**src/rtl/ahb_pkg.sv**
```systemverilog
// Shared AHB-Lite types: transfer/response encodings and the command payload
// carried through the master's address, data and replay slots.
package ahb_pkg;

  localparam int unsigned ADDR_W  = 32;
  localparam int unsigned DATA_W  = 32;
  localparam int unsigned SIZE_W  = 3;
  localparam int unsigned RETRY_W = 8;

  typedef enum logic [1:0] {
    HTRANS_IDLE   = 2'b00,
    HTRANS_BUSY   = 2'b01,
    HTRANS_NONSEQ = 2'b10,
    HTRANS_SEQ    = 2'b11
  } htrans_e;

  typedef enum logic [1:0] {
    HRESP_OKAY  = 2'b00,
    HRESP_ERROR = 2'b01,
    HRESP_RETRY = 2'b10,
    HRESP_SPLIT = 2'b11
  } hresp_e;

  typedef enum logic [2:0] {
    HSIZE_BYTE = 3'b000,
    HSIZE_HALF = 3'b001,
    HSIZE_WORD = 3'b010
  } hsize_e;

  typedef enum logic [2:0] {
    HBURST_SINGLE = 3'b000
  } hburst_e;

  typedef enum logic [1:0] {
    D_IDLE   = 2'b00,
    D_ACTIVE = 2'b01,
    D_RESP1  = 2'b10
  } dstate_e;

  typedef struct packed {
    logic              valid;
    logic [ADDR_W-1:0] addr;
    logic [DATA_W-1:0] wdata;
    logic              write;
    logic [SIZE_W-1:0] size;
  } ahb_cmd_t;

endpackage

```
**src/rtl/ahb_lite_master.sv**
```systemverilog
// AHB-Lite initiator: turns a request/response command port into pipelined
// SINGLE transfers, with wait states and two-cycle ERROR/RETRY/SPLIT handling.
module ahb_lite_master
  import ahb_pkg::*;
#(
  parameter int unsigned MAX_RETRY = 15
) (
  input  logic              hclk,
  input  logic              hreset,
  input  logic              req_valid,
  output logic              req_ready,
  input  logic [ADDR_W-1:0] req_addr,
  input  logic [DATA_W-1:0] req_wdata,
  input  logic              req_write,
  input  logic [SIZE_W-1:0] req_size,
  output logic              rsp_valid,
  output logic [DATA_W-1:0] rsp_rdata,
  output logic              rsp_err,
  output logic [ADDR_W-1:0] haddr,
  output logic [1:0]        htrans,
  output logic              hwrite,
  output logic [SIZE_W-1:0] hsize,
  output logic [2:0]        hburst,
  output logic [DATA_W-1:0] hwdata,
  input  logic [DATA_W-1:0] hrdata,
  input  logic              hready,
  input  logic [1:0]        hresp
);

  localparam logic [RETRY_W-1:0] MAX_RETRY_C = RETRY_W'(MAX_RETRY);

  ahb_cmd_t          r_a, r_d, r_r;
  ahb_cmd_t          w_a_nxt, w_d_nxt, w_r_nxt, w_sel, w_issue_cmd;
  dstate_e           r_dstate, w_dstate_nxt;
  htrans_e           r_htrans;
  hresp_e            r_first_resp;
  logic [ADDR_W-1:0] r_haddr;
  logic              r_hwrite;
  logic [SIZE_W-1:0] r_hsize;
  logic              r_rsp_valid, r_rsp_err;
  logic [DATA_W-1:0] r_rsp_rdata;
  logic [RETRY_W-1:0] r_retry_cnt;
  logic w_advance, w_bus_valid, w_load, w_req_ready, w_accept, w_issue;
  logic w_done, w_err, w_replay;

  // The command on the bus is the replay slot if occupied, else the A-slot.
  assign w_advance   = hready && (r_dstate != D_RESP1);
  assign w_bus_valid = (r_htrans == HTRANS_NONSEQ);
  assign w_load      = w_advance && w_bus_valid;
  assign w_sel       = r_r.valid ? r_r : r_a;
  assign w_req_ready = !r_r.valid && (!r_a.valid || w_advance);
  assign w_accept    = req_valid && w_req_ready;

  // Data-phase FSM: state register.
  always_ff @(posedge hclk) begin
    if (hreset) r_dstate <= D_IDLE;
    else        r_dstate <= w_dstate_nxt;
  end

  // Data-phase FSM: next state.
  always_comb begin
    w_dstate_nxt = r_dstate;
    case (r_dstate)
      D_IDLE:   w_dstate_nxt = w_load ? D_ACTIVE : D_IDLE;
      D_ACTIVE: begin
        if (hready)                   w_dstate_nxt = w_load ? D_ACTIVE : D_IDLE;
        else if (hresp != HRESP_OKAY) w_dstate_nxt = D_RESP1;
      end
      D_RESP1:  if (hready) w_dstate_nxt = D_IDLE;
      default:  w_dstate_nxt = D_IDLE;
    endcase
  end

  // Data-phase FSM: completion outputs; a response that changes mid-pair is an ERROR.
  always_comb begin
    w_done   = 1'b0;
    w_err    = 1'b0;
    w_replay = 1'b0;
    case (r_dstate)
      D_ACTIVE: if (hready) begin
        w_done = 1'b1;
        w_err  = (hresp != HRESP_OKAY);
      end
      D_RESP1: if (hready) begin
        if ((r_first_resp == HRESP_ERROR) || (hresp != r_first_resp)) begin
          w_done = 1'b1;
          w_err  = 1'b1;
        end else if (r_retry_cnt < MAX_RETRY_C) begin
          w_replay = 1'b1;
        end else begin
          w_done = 1'b1;
          w_err  = 1'b1;
        end
      end
      default: ;
    endcase
  end

  // Slot movement and selection of next cycle's address-phase command.
  always_comb begin
    w_a_nxt = r_a;
    w_d_nxt = r_d;
    w_r_nxt = r_r;
    if (w_load) begin
      w_d_nxt = w_sel;
      if (r_r.valid) w_r_nxt.valid = 1'b0;
      else           w_a_nxt.valid = 1'b0;
    end else if (w_done || w_replay) begin
      w_d_nxt.valid = 1'b0;
    end
    if (w_replay) w_r_nxt = r_d;
    if (w_accept) w_a_nxt = '{valid: 1'b1, addr: req_addr, wdata: req_wdata,
                              write: req_write, size: req_size};
    w_issue     = (w_r_nxt.valid || w_a_nxt.valid) && (w_dstate_nxt != D_RESP1);
    w_issue_cmd = w_r_nxt.valid ? w_r_nxt : w_a_nxt;
  end

  // Slot registers, registered bus outputs, response and retry bookkeeping.
  always_ff @(posedge hclk) begin
    if (hreset) begin
      r_a          <= '0;
      r_d          <= '0;
      r_r          <= '0;
      r_htrans     <= HTRANS_IDLE;
      r_haddr      <= '0;
      r_hwrite     <= 1'b0;
      r_hsize      <= '0;
      r_rsp_valid  <= 1'b0;
      r_rsp_err    <= 1'b0;
      r_rsp_rdata  <= '0;
      r_retry_cnt  <= '0;
      r_first_resp <= HRESP_OKAY;
    end else begin
      r_a         <= w_a_nxt;
      r_d         <= w_d_nxt;
      r_r         <= w_r_nxt;
      r_htrans    <= w_issue ? HTRANS_NONSEQ : HTRANS_IDLE;
      if (w_issue) begin
        r_haddr  <= w_issue_cmd.addr;
        r_hwrite <= w_issue_cmd.write;
        r_hsize  <= w_issue_cmd.size;
      end
      r_rsp_valid <= w_done;
      r_rsp_err   <= w_done && w_err;
      if (w_done) r_rsp_rdata <= (!r_d.write && !w_err) ? hrdata : '0;
      if (w_replay)    r_retry_cnt <= r_retry_cnt + RETRY_W'(1);
      else if (w_done) r_retry_cnt <= '0;
      if ((r_dstate == D_ACTIVE) && !hready && (hresp != HRESP_OKAY))
        r_first_resp <= hresp_e'(hresp);
    end
  end

  assign req_ready = w_req_ready;
  assign rsp_valid = r_rsp_valid;
  assign rsp_rdata = r_rsp_rdata;
  assign rsp_err   = r_rsp_err;
  assign haddr     = r_haddr;
  assign htrans    = r_htrans;
  assign hwrite    = r_hwrite;
  assign hsize     = r_hsize;
  assign hburst    = HBURST_SINGLE;
  assign hwdata    = r_d.wdata;

endmodule

```
**config.mk**
```make
export PLATFORM = asap7
export DESIGN_NAME = ahb_lite_master
export DESIGN_NICKNAME = d
export VERILOG_FILES = /design/src/rtl/ahb_pkg.sv /design/src/rtl/ahb_lite_master.sv
export SDC_FILE = /design/constraint.sdc
export NUM_CORES = 1
export LEC_CHECK = 0
export BUFFER_PORTS_ARGS = -buffer_cell BUFx2_ASAP7_75t_R
export CORE_MARGIN = 1
export CORE_UTILIZATION = 55
export CORNER = BC
export DETAILED_ROUTE_END_ITERATION = 10
export GPL_TIMING_DRIVEN = 1
export PLACE_DENSITY_LB_ADDON = 0.12
export SETUP_SLACK_MARGIN = 15.0
export SLEW_MARGIN = 30
export SYNTH_ARGS = -nofsm -noshare
export SYNTH_HDL_FRONTEND = slang
export SYNTH_SLANG_ARGS = --single-unit
```
**constraint.sdc**
```tcl
# times in ps, capacitances in fF
create_clock -name hclk -period 250 [get_ports hclk]
set_clock_uncertainty 10 [all_clocks]
set_input_delay 12.5 -clock hclk [delete_from_list [all_inputs] [get_ports hclk]]
set_output_delay 12.5 -clock hclk [all_outputs]
set_load 1 [all_outputs]
```
[Word-level counts from Yosys, hierarchy flattened]
Index checks and enable logic that the tools add are counted.
W data, S select, Z words.
Operators by class
  eq/ne operators: 7
  reductions and logical operators: 22
  magnitude comparators: 1
  $add $sub $neg: 1
  mux-type cells: 29
Operators by type and width (count)
  $mux W69: 3
  $mux W68: 1
  $mux W32: 1
  $mux W8: 2
  $mux W1: 15
  $logic_and A1 B1 Y1: 9
  $add A8 B1 Y8 const B: 1
  $lt A8 B4 Y1 const B: 1
  $mux W2: 4
  $pmux W2 S3: 1
  $reduce_bool A2 Y1: 3
  $logic_not A1 Y1: 5
  $eq A2 B1 Y1 const B: 2
  $eq A2 B2 Y1 const B: 2
  $logic_or A1 B1 Y1: 4
  $ne A2 B2 Y1 const B: 2
  $pmux W1 S2: 2
  $logic_not A2 Y1: 1
  $ne A2 B2 Y1: 1
Storage, ports and cells
  output and inout bits: 108
  flip-flop bits (word level): 291
  logic and storage cells: 85
  bits of input ports: 106

[Depth between registers and ports, before layout]
Gate-level depths: netlist (run 1).
  depth in word-level cells: 9
  gate-level depth with buffers: 10
  mapped depth without buffers: 6

[Worst setup path before layout (run 1)]
No wires, ideal clock.
  path kind: register to register
  start point: reg r_retry_cnt[1]
  end point: reg r_haddr[10] (netlist: haddr[10])
  arrival: 223.4 ps
  buffers on the path: 3
  cell stages (with the launch flop): 10
  data required time: 230.8 ps
  path slack: 7.4 ps
  clock period less this slack: 242.6 ps
  library setup time: 9.2 ps
  cell sequence: DFFHQNx1 OR4x1 AND2x2 OA211x2 BUFx6f AO21x2 BUFx6f BUFx6f OA211x2 AO32x1
On the way
  longest elaborated chain between the ends: 8
  elaborated cells on any way between the ends: 9
  those cells by class: order compare (1); mux (6); reduce/logical (2)
RTL lines
  from (decl): line ahb_lite_master.sv:42  | logic [RETRY_W-1:0] r_retry_cnt;
  from (signal assigned): line ahb_lite_master.sv:146  | if (w_replay) r_retry_cnt <= r_retry_cnt + RETRY_W'(1);
  $lt A8 B4 Y1 *: line ahb_lite_master.sv:88  | end else if (r_retry_cnt < MAX_RETRY_C) begin
  $mux W1 *: line ahb_lite_master.sv:88
  $mux W1 *: line ahb_lite_master.sv:85  | if ((r_first_resp == HRESP_ERROR) || (hresp != r_first_resp)) begin
  $mux W1 *: line ahb_lite_master.sv:84  | D_RESP1: if (hready) begin
  $mux W1 *: line ahb_lite_master.sv:79  | case (r_dstate)
  $mux W69 *: line ahb_lite_master.sv:111  | if (w_replay) w_r_nxt = r_d;
  $logic_or A1 B1 Y1: line ahb_lite_master.sv:114  | w_issue = (w_r_nxt.valid || w_a_nxt.valid) && (w_dstate_nxt != D_RESP1);
  $logic_and A1 B1 Y1: line ahb_lite_master.sv:114
  to (signal assigned): line ahb_lite_master.sv:139  | r_haddr <= w_issue_cmd.addr;
  to (decl): line ahb_lite_master.sv:37  | logic [ADDR_W-1:0] r_haddr;
Every way passes the cells marked *; elsewhere a longest branch is shown, timed or not.
A chain may end at the register's enable or synchronous reset.

[Final worst setup path (run 1)]
  start point: reg r_dstate[0]
  end point: reg r_haddr[7] (netlist: haddr[7])
On the way
  longest elaborated chain between the ends: 8
  elaborated cells on any way between the ends: 23
  those cells by class: eq/ne (4); mux (11); reduce/logical (8)
RTL lines
  from (decl): line ahb_lite_master.sv:34  | dstate_e r_dstate, w_dstate_nxt;
  from (signal assigned): line ahb_lite_master.sv:57  | else r_dstate <= w_dstate_nxt;
  $ne A2 B2 Y1: line ahb_lite_master.sv:47  | assign w_advance = hready && (r_dstate != D_RESP1);
  $logic_and A1 B1 Y1: line ahb_lite_master.sv:47
  $logic_and A1 B1 Y1 / $logic_or A1 B1 Y1 (equally long branches): line ahb_lite_master.sv:49, ahb_lite_master.sv:51
  $mux W1 / $logic_and A1 B1 Y1 (equally long branches): line ahb_lite_master.sv:64, ahb_lite_master.sv:66, ahb_lite_master.sv:51
  $mux W2 / $logic_and A1 B1 Y1 (equally long branches): line ahb_lite_master.sv:66, ahb_lite_master.sv:52
  $pmux W2 S3 / $mux W69 (equally long branches): line ahb_lite_master.sv:63, ahb_lite_master.sv:112
  $ne A2 B2 Y1 / $logic_or A1 B1 Y1 (equally long branches): line ahb_lite_master.sv:114
  $logic_and A1 B1 Y1: line ahb_lite_master.sv:114
Parallel ways exist; a longest one is shown, timed or not.

==> summary.md, run 1 <==
| Metric | Value |
|---|---|
| Outcome | complete, no violations |
| Global-route wire length before repair | 7120 µm |
| Arrival time of the worst setup path | 300 ps |
| Slew @ Worst Pin | 143 ps |
| Synth Cell Area | 191 µm² |
| Seq/Total Area, Yosys | 43.7% |
| Fmax | 4100 MHz |
| Most common cell on crit path | OA21x2 |
| Pre-CTS setup slack | 7.48 ps |
| Max cap viols | 0 |
| Clock-pin slew on the worst setup and hold paths | 12 ps |
| Yosys cell types | 29 |
| Final Cell Area | 252 µm² |
| DRT Pass-1 Iters | 4 |
| Yosys top cell area share | 43.7% |
| CP bufs+invs | 3 |
| GPL Wtd Cong | 0.561 |
| Slew Limit Fails | 0 |
| Worst-Skew Late Latency | 71 ps |
| CP Cell Sequence | INVx2 > OA21x2 > BUFx3 > OA21x2 > BUFx12f > AND2x2 > OR4x1 > AO32x1 |
| Vias in the first global route | 14.6k |
| Share of cells above drive strength 1 | 58.0% |
| Pin count of the biggest net entering global routing | 91 |
| P_int | 3.00 mW |
| CTS Sinks | 286 |
| Final ANT Viol Nets | 0 |
| Synth area leaders | DFFHQNx1, OA211x2, AOI211x1 |
| Lkg Pwr | 168 nW |
| DR DRC count | 0 |
| Synth Instances | 1440 |
| Final setup viols | 0 |
| H-Tree Depth | 2 |
| Layout Area Growth over Synthesis | 32.2% |
| Syn Area/Cell | 0.133 µm² |
| DPL Wire Length | 2570 µm |
| Die Y | 20.6 µm |
| Critical path type | flip-flop to flip-flop |
| Starting Density | 56.0% |
| Crit-path slowest cell | DFFHQNx1 |
| PnR worst setup slack | 5.85 ps |
| Async set-reset flop share out of synthesis | 0% |
| Total power | 3.95 mW |
| Commonest non-fill, non-tap cell in the layout | BUFx2 |
| Leading area contributor after synthesis | DFFHQNx1 |
| Compound-Gate Fraction of Synth Area | 27.2% |
| Total gr overflow | 0 |
| Fill cells | 1549 |
| Max stage delay on crit path | 42 ps |
| RSZ-0062 raised after global routing | yes |
| NetSw | 0.956 mW |
| CP Data Required Time | 305 ps |
| Drt wl/cell | 2.25 µm |
| Relative slew slack | 55.4% |
| Buffers on Ports | 209 |
| Final number of hold-violating endpoints | 0 |
| CP delay by family, top | compound AO/OA/AOI/OAI gates |
| Num rows | 68 |
| Setup TNS Final | 0 ps |
| Max Root-Sink Buffers | 3 |
| Worst hold path type | input port to flip-flop |
| 1st-iter DRT viols | 374 |
| Commonest register cell after synthesis | DFFHQNx1 |
| Seq pwr share | 48.0% |
| Adder-cell area share of the yosys netlist | 0% |
| Die width | 20.6 µm |
| Yosys reg bits | 286 |
| TritonCTS buffer count | 34 |
| Final Cycle Share | 97.7% |
| Most frequent cells in the layout | BUFx2, DFFHQNx1, OA211x2 |
| Ports | 214 |
| Main combinational cell family by area after synthesis | compound AO/OA/AOI/OAI gates |
| Setup crit start kind | flip-flop |
| Routed vias | 16.5k |
| Avg Vias per Cell | 7.31 |
| Worst Path Max Fanout | 35 |
| Yosys warns | 1 |
| XOR/XNOR share of the synthesized area | 0.0840% |
| Total Routing Usage GR | 12.5% |
| Ant. Diodes | 0 |
| Overall routed net length | 5080 µm |
| Worst Hold Slack | 4.44 ps |
| DP Area | 204 µm² |
| Total core area | 341 µm² |
| CTS tree | done |
| Clk root buf | BUFx4 |
| VDD IR-drop max | 0.00530 V |
| Clock power frac | 34.9% |
| Final nets | 2203 |
| CP Capture Type | flip-flop |
| Simple-Gate Fraction of Synth Area | 18.1% |
| DIE AREA | 426 µm² |
| Comb power frac | 17.1% |
| Sw frac | 24.2% |
| Pwr/cell area | 15700 mW/mm² |
| Post-layout minimum cycle time | 244 ps |
kinds of logic after synthesis:
family | Yosys count
AO/OA/AOI/OAI | 415
XOR/XNOR | 1
buffers and inverters | 349
flip-flops | 286
other | 1
AND/OR/NAND/NOR | 388
path summary, 6_finish.rpt:
check                                  from         end  slack, ps  depth (start not counted)
worst max-delay path            r_dstate[0]    haddr[7]          6                          8
worst min-delay path              req_valid     r_a[67]          4                          5
worst max register to register  r_dstate[0]    haddr[7]          6                          8
worst min register to register   hwdata[19]  hwdata[19]         30                          1
metal layers:
metal  GRT usage [%]  routed length (µm)  up-vias
M7                 0                   0        -
M6                 0                   0        0
M5              2.80                 157        0
M4              3.91                 571      173
M3              26.2                2570     1190
M2              27.9                1780     8828
M1                 -                   -     6300
through the flow:
step                      cells  util (%)
after global placement     1677      59.8
after floorplan            1443         -
after CTS                  2086      69.7
final                      2255      74.0
after global routing       2255      74.0
after detailed placement   1677      59.8
worst min-delay path, cell delays in order:
cell and delay [ps]:
BUFx2 13, AND3x1 26, AOI211x1 14, OA21x2 18
BUFx2 12
timing repair:
item / in CTS / in global routing
endpoints found under the setup margin: 36 / 112
gates resized for setup: 0 / 37
setup buffers: 2 / 16
endpoints found under the hold margin: 212 / 55
hold buffers: 349 / 146
cloned: 0 / 7
pin swaps: 0 / 10
synthesized netlist by cell type, drive strengths merged, types with 2 or more instances:
cell type and instances:
AOI211 72, DFFHQN 286, AO211 2, BUF 167, AO21 7, NAND2 116
OAI21 3, OA21 45, AOI21 6, OA211 210, NOR2 37, AND3 9
OR3 77, AND2 42, OR4 34, INV 182, OR2 70, AO32 69
power groups by stage:
stage,registers [mW],clock network (mW),logic [mW]
after floorplan,1.94,0,0.370
after global placement,1.95,0,0.464
after detailed placement,1.95,0,0.466
after CTS,1.90,1.38,0.592
after global routing,1.90,1.43,0.700
final,1.90,1.38,0.675
final cells by class:
cell class	count	area (µm²)	area share (%)
inverters	182	8.08	3.20
multi-input cells	805	87.8	34.8
tie cells	4	0.175	0.0694
repair buffers	784	60.9	24.1
well taps	136	3.97	1.57
flip-flops and latches	286	83.4	33.1
clock buffers	58	7.98	3.16
state kept, by name (all words and copies together), names as in the netlist:
register	cells
r_a	69
r_r	69
r_d	37
haddr	32
hwdata	32
rsp_rdata	32
r_retry_cnt	4
hsize	3
r_dstate	2
r_first_resp	2
htrans	1
hwrite	1
rsp_err	1
rsp_valid	1
(Power assumes the default switching activity.)
==> inputs of run 2 (changes only) <==
CORE_MARGIN = default   (was 1)
CORE_UTILIZATION = 50   (was 55)
PLACE_DENSITY = 0.8   (was default)
PLACE_DENSITY_LB_ADDON = default   (was 0.12)
==> summary.md, run 2 (synthesis gave the netlist of run 1 again) <==
| Metric | Value |
|---|---|
| CP bufs+invs | 2 (-1) |
| Outcome | finished with violations |
| CTS Sinks | 286 (unchanged) |
| Ports | 214 (unchanged) |
| Overall routed net length | 4990 µm (-1.7%) |
| Drt wl/cell | 2.21 µm (-2.0%) |
| Arrival time of the worst setup path | 314 ps (+15 ps) |
| Slew @ Worst Pin | 185 ps (+42.3 ps) |
| Fmax | 3790 MHz (-7.5%) |
| Pin count of the biggest net entering global routing | 128 (+41%) |
| Reg2Reg Depth | 6 (-2) |
| R2r endpoint | r_a[15] |
| H-Tree Depth | 2 (unchanged) |
| Avg Vias per Cell | 7.31 (about the same) |
| Critical path type | flip-flop to flip-flop |
| Buffers on Ports | 209 (unchanged) |
| CP delay by family, top | compound AO/OA/AOI/OAI gates |
| Reg2Reg Setup Slack | -14 ps (-20 ps) |
| DPL Wire Length | 2650 µm (+3.0%) |
| PnR worst setup slack | -13.8 ps (-19.7 ps) |
| CP Capture Type | flip-flop |
| Dpl cells | 1676 (-0.060%) |
| Layout Area Growth over Synthesis | 32.3% (about the same) |
| CP Cell Sequence | INVx2 > OA21x2 > OAI21x1 > BUFx24 > NAND2x1 > OA211x2 |
| TritonCTS buffer count | 35 (+2.9%) |
| Max cap viols | 0 (unchanged) |
| Worst Path Max Fanout | 64 (+83%) |
| Routed vias | 16.5k (+0.22%) |
| Worst hold path type | input port to flip-flop |
| Vias in the first global route | 14.7k (+0.95%) |
| CTS tree | done |
| Final number of hold-violating endpoints | 0 (unchanged) |
| Clk root buf | BUFx4 |
| Total Routing Usage GR | 11.9% (-0.67 points) |
| Setup crit start kind | flip-flop |
| Slew Limit Fails | 0 (unchanged) |
| Worst Hold Slack | 3.48 ps (-0.959 ps) |
| Critical Path Stages | 6 (-2) |
| Critical path origin | r_dstate[0] |
| GPL Wtd Cong | 0.566 (+0.84%) |
| Ant. Diodes | 0 (unchanged) |
| Global-route wire length before repair | 7240 µm (+1.7%) |
| RSZ-0062 raised after global routing | yes |
| Post-layout minimum cycle time | 264 ps (+19.7 ps) |
| Non-filler cells in the finished layout | 2261 (+0.27%) |
| Most frequent cells in the layout | BUFx2, DFFHQNx1, OA211x2 |
| Die width | 21.5 µm (+4.4%) |
| Total power | 4.00 mW (+1.2%) |
| Max Root-Sink Buffers | 3 (unchanged) |
| Crit path to | r_a[15] |
| Origin of the critical flop-to-flop path | r_dstate[0] |
| Final Cycle Share | 106% (+7.9 points) |
| Post-Route Utilization | 66.6% (-7.4 points) |
| Total gr overflow | 0 (unchanged) |
| Lkg Pwr | 168 nW (about the same) |
| DIE AREA | 464 µm² (+9.0%) |
| Final setup viols | 14 (+14) |
| Total core area | 379 µm² (+11%) |
| Die Y | 21.5 µm (+4.4%) |
| Relative slew slack | 42.1% (-13 points) |
| VDD IR-drop max | 0.00521 V (-1.6%) |
| Pwr/cell area | 15800 mW/mm² (+1.1%) |
| Clock-pin slew on the worst setup and hold paths | 12 ps (about the same) |
| DRT Pass-1 Iters | 4 (unchanged) |
| Final ANT Viol Nets | 0 (unchanged) |
| CP Data Required Time | 301 ps (-5 ps) |
| Violated checks | negative setup slack |
| Share of cells above drive strength 1 | 58.1% (+0.20 points) |
| DR DRC count | 0 (unchanged) |
| Commonest non-fill, non-tap cell in the layout | BUFx2 |
| Starting Density | 50.4% (-5.6 points) |
| Num rows | 72 (+5.9%) |
| 1st-iter DRT viols | 335 (-10%) |
| Biggest regs | r_a: 69 flops, r_r: 69 flops, r_d: 37 flops |
| Final nets | 2201 (-0.091%) |
| Crit-path slowest cell | DFFHQNx1 |
| Worst-Skew Late Latency | 73 ps (about the same) |
| Max stage delay on crit path | 41 ps (about the same) |
run 2: how the worst min path moves through the flow:
stage / depth (start not counted) / slack (ps) / start / end
after floorplan: 1 / 5 / hrdata[10] / rsp_rdata[10]
after global placement: 2 / 17 / hrdata[30] / rsp_rdata[30]
after detailed placement: 2 / 17 / hrdata[24] / rsp_rdata[24]
after CTS: 4 / -36 / hrdata[2] / rsp_rdata[2]
after global routing: 7 / -0.5 / hrdata[6] / rsp_rdata[6]
final: 6 / 3 / req_addr[22] / haddr[22]
run 2: power breakdown:
group          switching (mW)  internal (mW)  total [mW]
clock network           0.630          0.805        1.43
registers              0.0534           1.85        1.90
logic                   0.286          0.381       0.667
run 2: per-stage QoR:
step           setup TNS, ps  area (µm²)  setup WS [ps]
5_1_grt                -59.8         252          -10.1
2_1_floorplan              0         191           10.8
3_3_place_gp               0         204           11.4
3_5_place_dp               0         204           7.84
6_report               -93.5         252          -13.8
4_1_cts                    0         238           15.4
run 2: cell type report:
cell class	count	area, µm²
clock inverter	1	0.0729
inverter	182	8.06
timing repair buffer	782	60.6
fill	1646	127
multi-input combinational	804	87.6
tie	4	0.175
sequential	286	83.4
clock buffer	58	8.27
tap	144	4.20
run 2: worst min-delay path, stage by stage:
cell and delay, ps:
BUFx2 10, BUFx2 11, BUFx2 11, AND2x2 14, OR4x1 11, AO32x1 16
run 2: timing repair:
item | 4_1_cts | 5_1_grt
gates resized for setup | 2 | 23
setup buffers | 3 | 11
hold buffers | 349 | 159
pin swaps | 0 | 25
endpoints found under the setup margin | 33 | 126
gates cloned | 0 | 4
endpoints found under the hold margin | 227 | 52
run 2: layer usage:
layer,vias up,global-route usage (%),wire length [µm]
M1,6294,-,-
M2,8817,26.6,1670
M3,1223,24.9,2550
M4,193,3.17,598
M5,0,3.07,174
M6,0,0,0
M7,-,0,0
==> inputs of run 3 (changes only) <==
ABC_AREA = 1   (was default)
PLACE_DENSITY = 0.79   (was 0.8)
==> summary.md, run 3 <==
| Metric | Value |
|---|---|
| Outcome | complete, no violations |
| H-Tree Depth | 2 (unchanged) |
| PnR worst setup slack | 6.40 ps (+20.2 ps) |
| Pwr/cell area | 15600 mW/mm² (-1.7%) |
| Buffers on Ports | 209 (unchanged) |
| Synth top cells by count | DFFHQNx1, INVx1, NAND2x1, NOR2x1, BUFx2 |
| Avg Vias per Cell | 6.62 (-9.5%) |
| DIE AREA | 513 µm² (+11%) |
| Pre-CTS setup slack | -5.37 ps (-13.2 ps) |
| Seq/Total Area, Yosys | 39.1% (-4.6 points) |
| VDD IR-drop max | 0.00638 V (+22%) |
| Critical path origin | r_first_resp[0] |
| Critical Path Stages | 10 (+4) |
| DPL Wire Length | 2910 µm (+10%) |
| Biggest regs | r_a: 69 flops, r_r: 69 flops, r_d: 37 flops |
| Worst-Skew Late Latency | 71 ps (about the same) |
| Final nets | 2522 (+15%) |
| R2r endpoint | haddr[8] |
| 1st-iter DRT viols | 306 (-8.7%) |
| Synth Instances | 1748 (+21%) |
| Yosys cell types | 27 (-6.9%) |
| CP delay by family, top | simple AND/OR/NAND/NOR gates |
| CTS tree | done |
| Top-count cell post-synth | DFFHQNx1 |
| Crit-path slowest cell | DFFHQNx1 |
| Synth area leaders | DFFHQNx1, NAND2x1, OAI21x1 |
| Slew Limit Fails | 0 (unchanged) |
| Arrival time of the worst setup path | 295 ps (-19 ps) |
| Max cap viols | 0 (unchanged) |
| CTS Sinks | 286 (unchanged) |
| Lkg Pwr | 174 nW (+4.0%) |
| Global-route wire length before repair | 7790 µm (+7.6%) |
| M2 Use GR | 23.8% (-2.8 points) |
| GPL Wtd Cong | 0.548 (-3.1%) |
| CP Data Required Time | 302 ps (about the same) |
| Critical path type | flip-flop to flip-flop |
| Reg2Reg Setup Slack | 6 ps (+20 ps) |
| Drt wl/cell | 2.00 µm (-9.3%) |
| Max stage delay on crit path | 46 ps (+5 ps) |
| Setup crit start kind | flip-flop |
| Grt M4 use | 3.34% (+0.17 points) |
| CP bufs+invs | 2 (unchanged) |
| Worst Path Max Fanout | 8 (-88%) |
| Total core area | 422 µm² (+11%) |
| DRT Pass-1 Iters | 4 (unchanged) |
| Pin count of the biggest net entering global routing | 60 (-53%) |
| Die Y | 22.6 µm (+5.1%) |
| Final setup viols | 0 (-14) |
| Clk root buf | BUFx4 |
| Async set-reset flop share out of synthesis | 0% (unchanged) |
| Worst hold path type | input port to flip-flop |
| Post-layout minimum cycle time | 244 ps (-20.2 ps) |
| TritonCTS buffer count | 35 (unchanged) |
| Vias in the first global route | 16.3k (+11%) |
| Most common cell on crit path | NAND2x2 |
| Max Root-Sink Buffers | 3 (unchanged) |
| Post-Route Utilization | 65.8% (-0.83 points) |
| Share of cells above drive strength 1 | 44.3% (-14 points) |
| Fill cells | 1914 (+16%) |
| Worst Min Path Start | hready |
| M3 global-route usage | 25.4% (+0.54 points) |
| Origin of the critical flop-to-flop path | r_first_resp[0] |
| Layout Area Growth over Synthesis | 30.3% |
| Clock-pin slew on the worst setup and hold paths | 12 ps (about the same) |
| Final Cycle Share | 97.4% (-8.1 points) |
| Commonest non-fill, non-tap cell in the layout | BUFx2 |
| Fmax | 4110 MHz (+8.3%) |
| CP Capture Type | flip-flop |
| DR DRC count | 0 (unchanged) |
| Total gr overflow | 0 (unchanged) |
| Commonest register cell after synthesis | DFFHQNx1 |
| Relative slew slack | 62.2% (+20 points) |
| Overall routed net length | 5190 µm (+4.0%) |
| Syn Area/Cell | 0.122 µm² (-8.0%) |
| Crit path to | haddr[8] |
| RSZ-0062 raised after global routing | yes |
| Slew @ Worst Pin | 121 ps (-64.2 ps) |
| Routed vias | 17.2k (+3.8%) |
| Ant. Diodes | 0 (unchanged) |
| Final number of hold-violating endpoints | 0 (unchanged) |
| Synth Cell Area | 213 µm² (+12%) |
| Total Routing Usage GR | 11.6% (-0.26 points) |
| Final ANT Viol Nets | 0 (unchanged) |
| Yosys warns | 1 (unchanged) |
| Starting Density | 50.5% (+0.11 points) |
| Yosys top cell area share | 39.1% (-4.6 points) |
| Yosys reg bits | 286 (unchanged) |
| Num rows | 76 (+5.6%) |
| Total power | 4.33 mW (+8.1%) |
| CP Cell Sequence | XOR2x2 > NAND2x2 > NOR2x2 > NAND3x1 > NAND2x2 > AOI21x1 > BUFx3 > BUFx6f > OAI21x1 > NOR2x1 |
| Most frequent cells in the layout | BUFx2, DFFHQNx1, INVx1 |
| Reg2Reg Depth | 10 (+4) |
| Ports | 214 (unchanged) |
| Busiest grt layer | M3 |
| Leading area contributor after synthesis | DFFHQNx1 |
| Die width | 22.6 µm (+5.1%) |
-- run 3: cell types whose count changed after synthesis, sizes merged, moves of 6 or more --
cell / before / now
AND2: 42 / 78
AO21: 7 / 103
AO32: 69 / 1
AOI21: 6 / 104
AOI211: 72 / 0
INV: 182 / 267
NAND2: 116 / 263
NAND3: 0 / 71
NOR2: 37 / 151
OA21: 45 / 39
OA211: 210 / 65
OAI21: 3 / 113
OR2: 70 / 1
OR3: 77 / 0
-- run 3: repair_timing --
item                                    CTS  global route
endpoints found under the hold margin   222            28
gates resized for setup                   8            34
setup buffers                            11            18
gates cloned                              0             3
pin swaps                                 6            33
hold buffers                            418            70
endpoints found under the setup margin   71            85
-- run 3: kinds of logic after synthesis --
group           after synthesis  synth area share [%]
flops                       286                  39.1
compound gates              426                  21.7
xor+xnor                      1                0.0753
buf+inv                     431                  11.5
other cells                   1                0.0205
simple gates                603                  27.6
-- run 3: how the worst min path moves through the flow --
stage                           endpoint  slack [ps]  depth (start not counted)
after floorplan            rsp_rdata[11]           5                          2
after global placement      rsp_rdata[3]          20                          3
after detailed placement   rsp_rdata[24]          20                          3
after CTS                  rsp_rdata[14]         -28                          5
after global routing             r_a[56]         0.3                          8
final                     r_retry_cnt[2]           5                          7
-- run 3: cell type report --
cell class / instances / area (µm²) / area share, %
Tie cell: 4 / 0.175 / 0.0630
Clock inverter: 1 / 0.0729 / 0.0263
Multi-Input combinational cell: 1030 / 107 / 38.7
Timing Repair Buffer: 792 / 61.7 / 22.2
Inverter: 267 / 11.8 / 4.26
Sequential cell: 286 / 83.5 / 30.1
Clock buffer: 61 / 8.51 / 3.07
Tap cell: 152 / 4.43 / 1.60
-- run 3: per-stage QoR --
stage | hold slack [ps] | instances | cell area, µm² | setup TNS, ps
finish | 4.91 | 2593 | 278 | 0
global route | 0.325 | 2593 | 278 | -0.128
CTS | -27.7 | 2502 | 269 | 0
detailed placement | 20.3 | 2011 | 229 | -95.6
global placement | 19.7 | 2011 | 229 | 0
floorplan | 4.69 | 1751 | 215 | 0
-- run 3: worst register-to-register path, stage delays in order, from the launching register on --
cell and delay (ps):
DFFHQNx1 46, XOR2x2 28, NAND2x2 12, NOR2x2 15, NAND3x1 21, NAND2x2 11, AOI21x1 24, BUFx3 26
BUFx6f 21, OAI21x1 10, NOR2x1 10
-- run 3: routing by layer --
metal | wire length, µm | vias up
M4 | 465 | 251
M5 | 251 | 2
M3 | 2700 | 972
M1 | - | 6795
M6 | 0 | 2
M7 | 0 | -
M2 | 1770 | 9137
-- run 3: power by group --
part,leakage (nW),internal (mW),switching [mW],total [mW]
Sequential,46.8,1.87,0.0538,1.92
Clock,7.07,0.828,0.634,1.46
Combinational,120,0.469,0.475,0.945
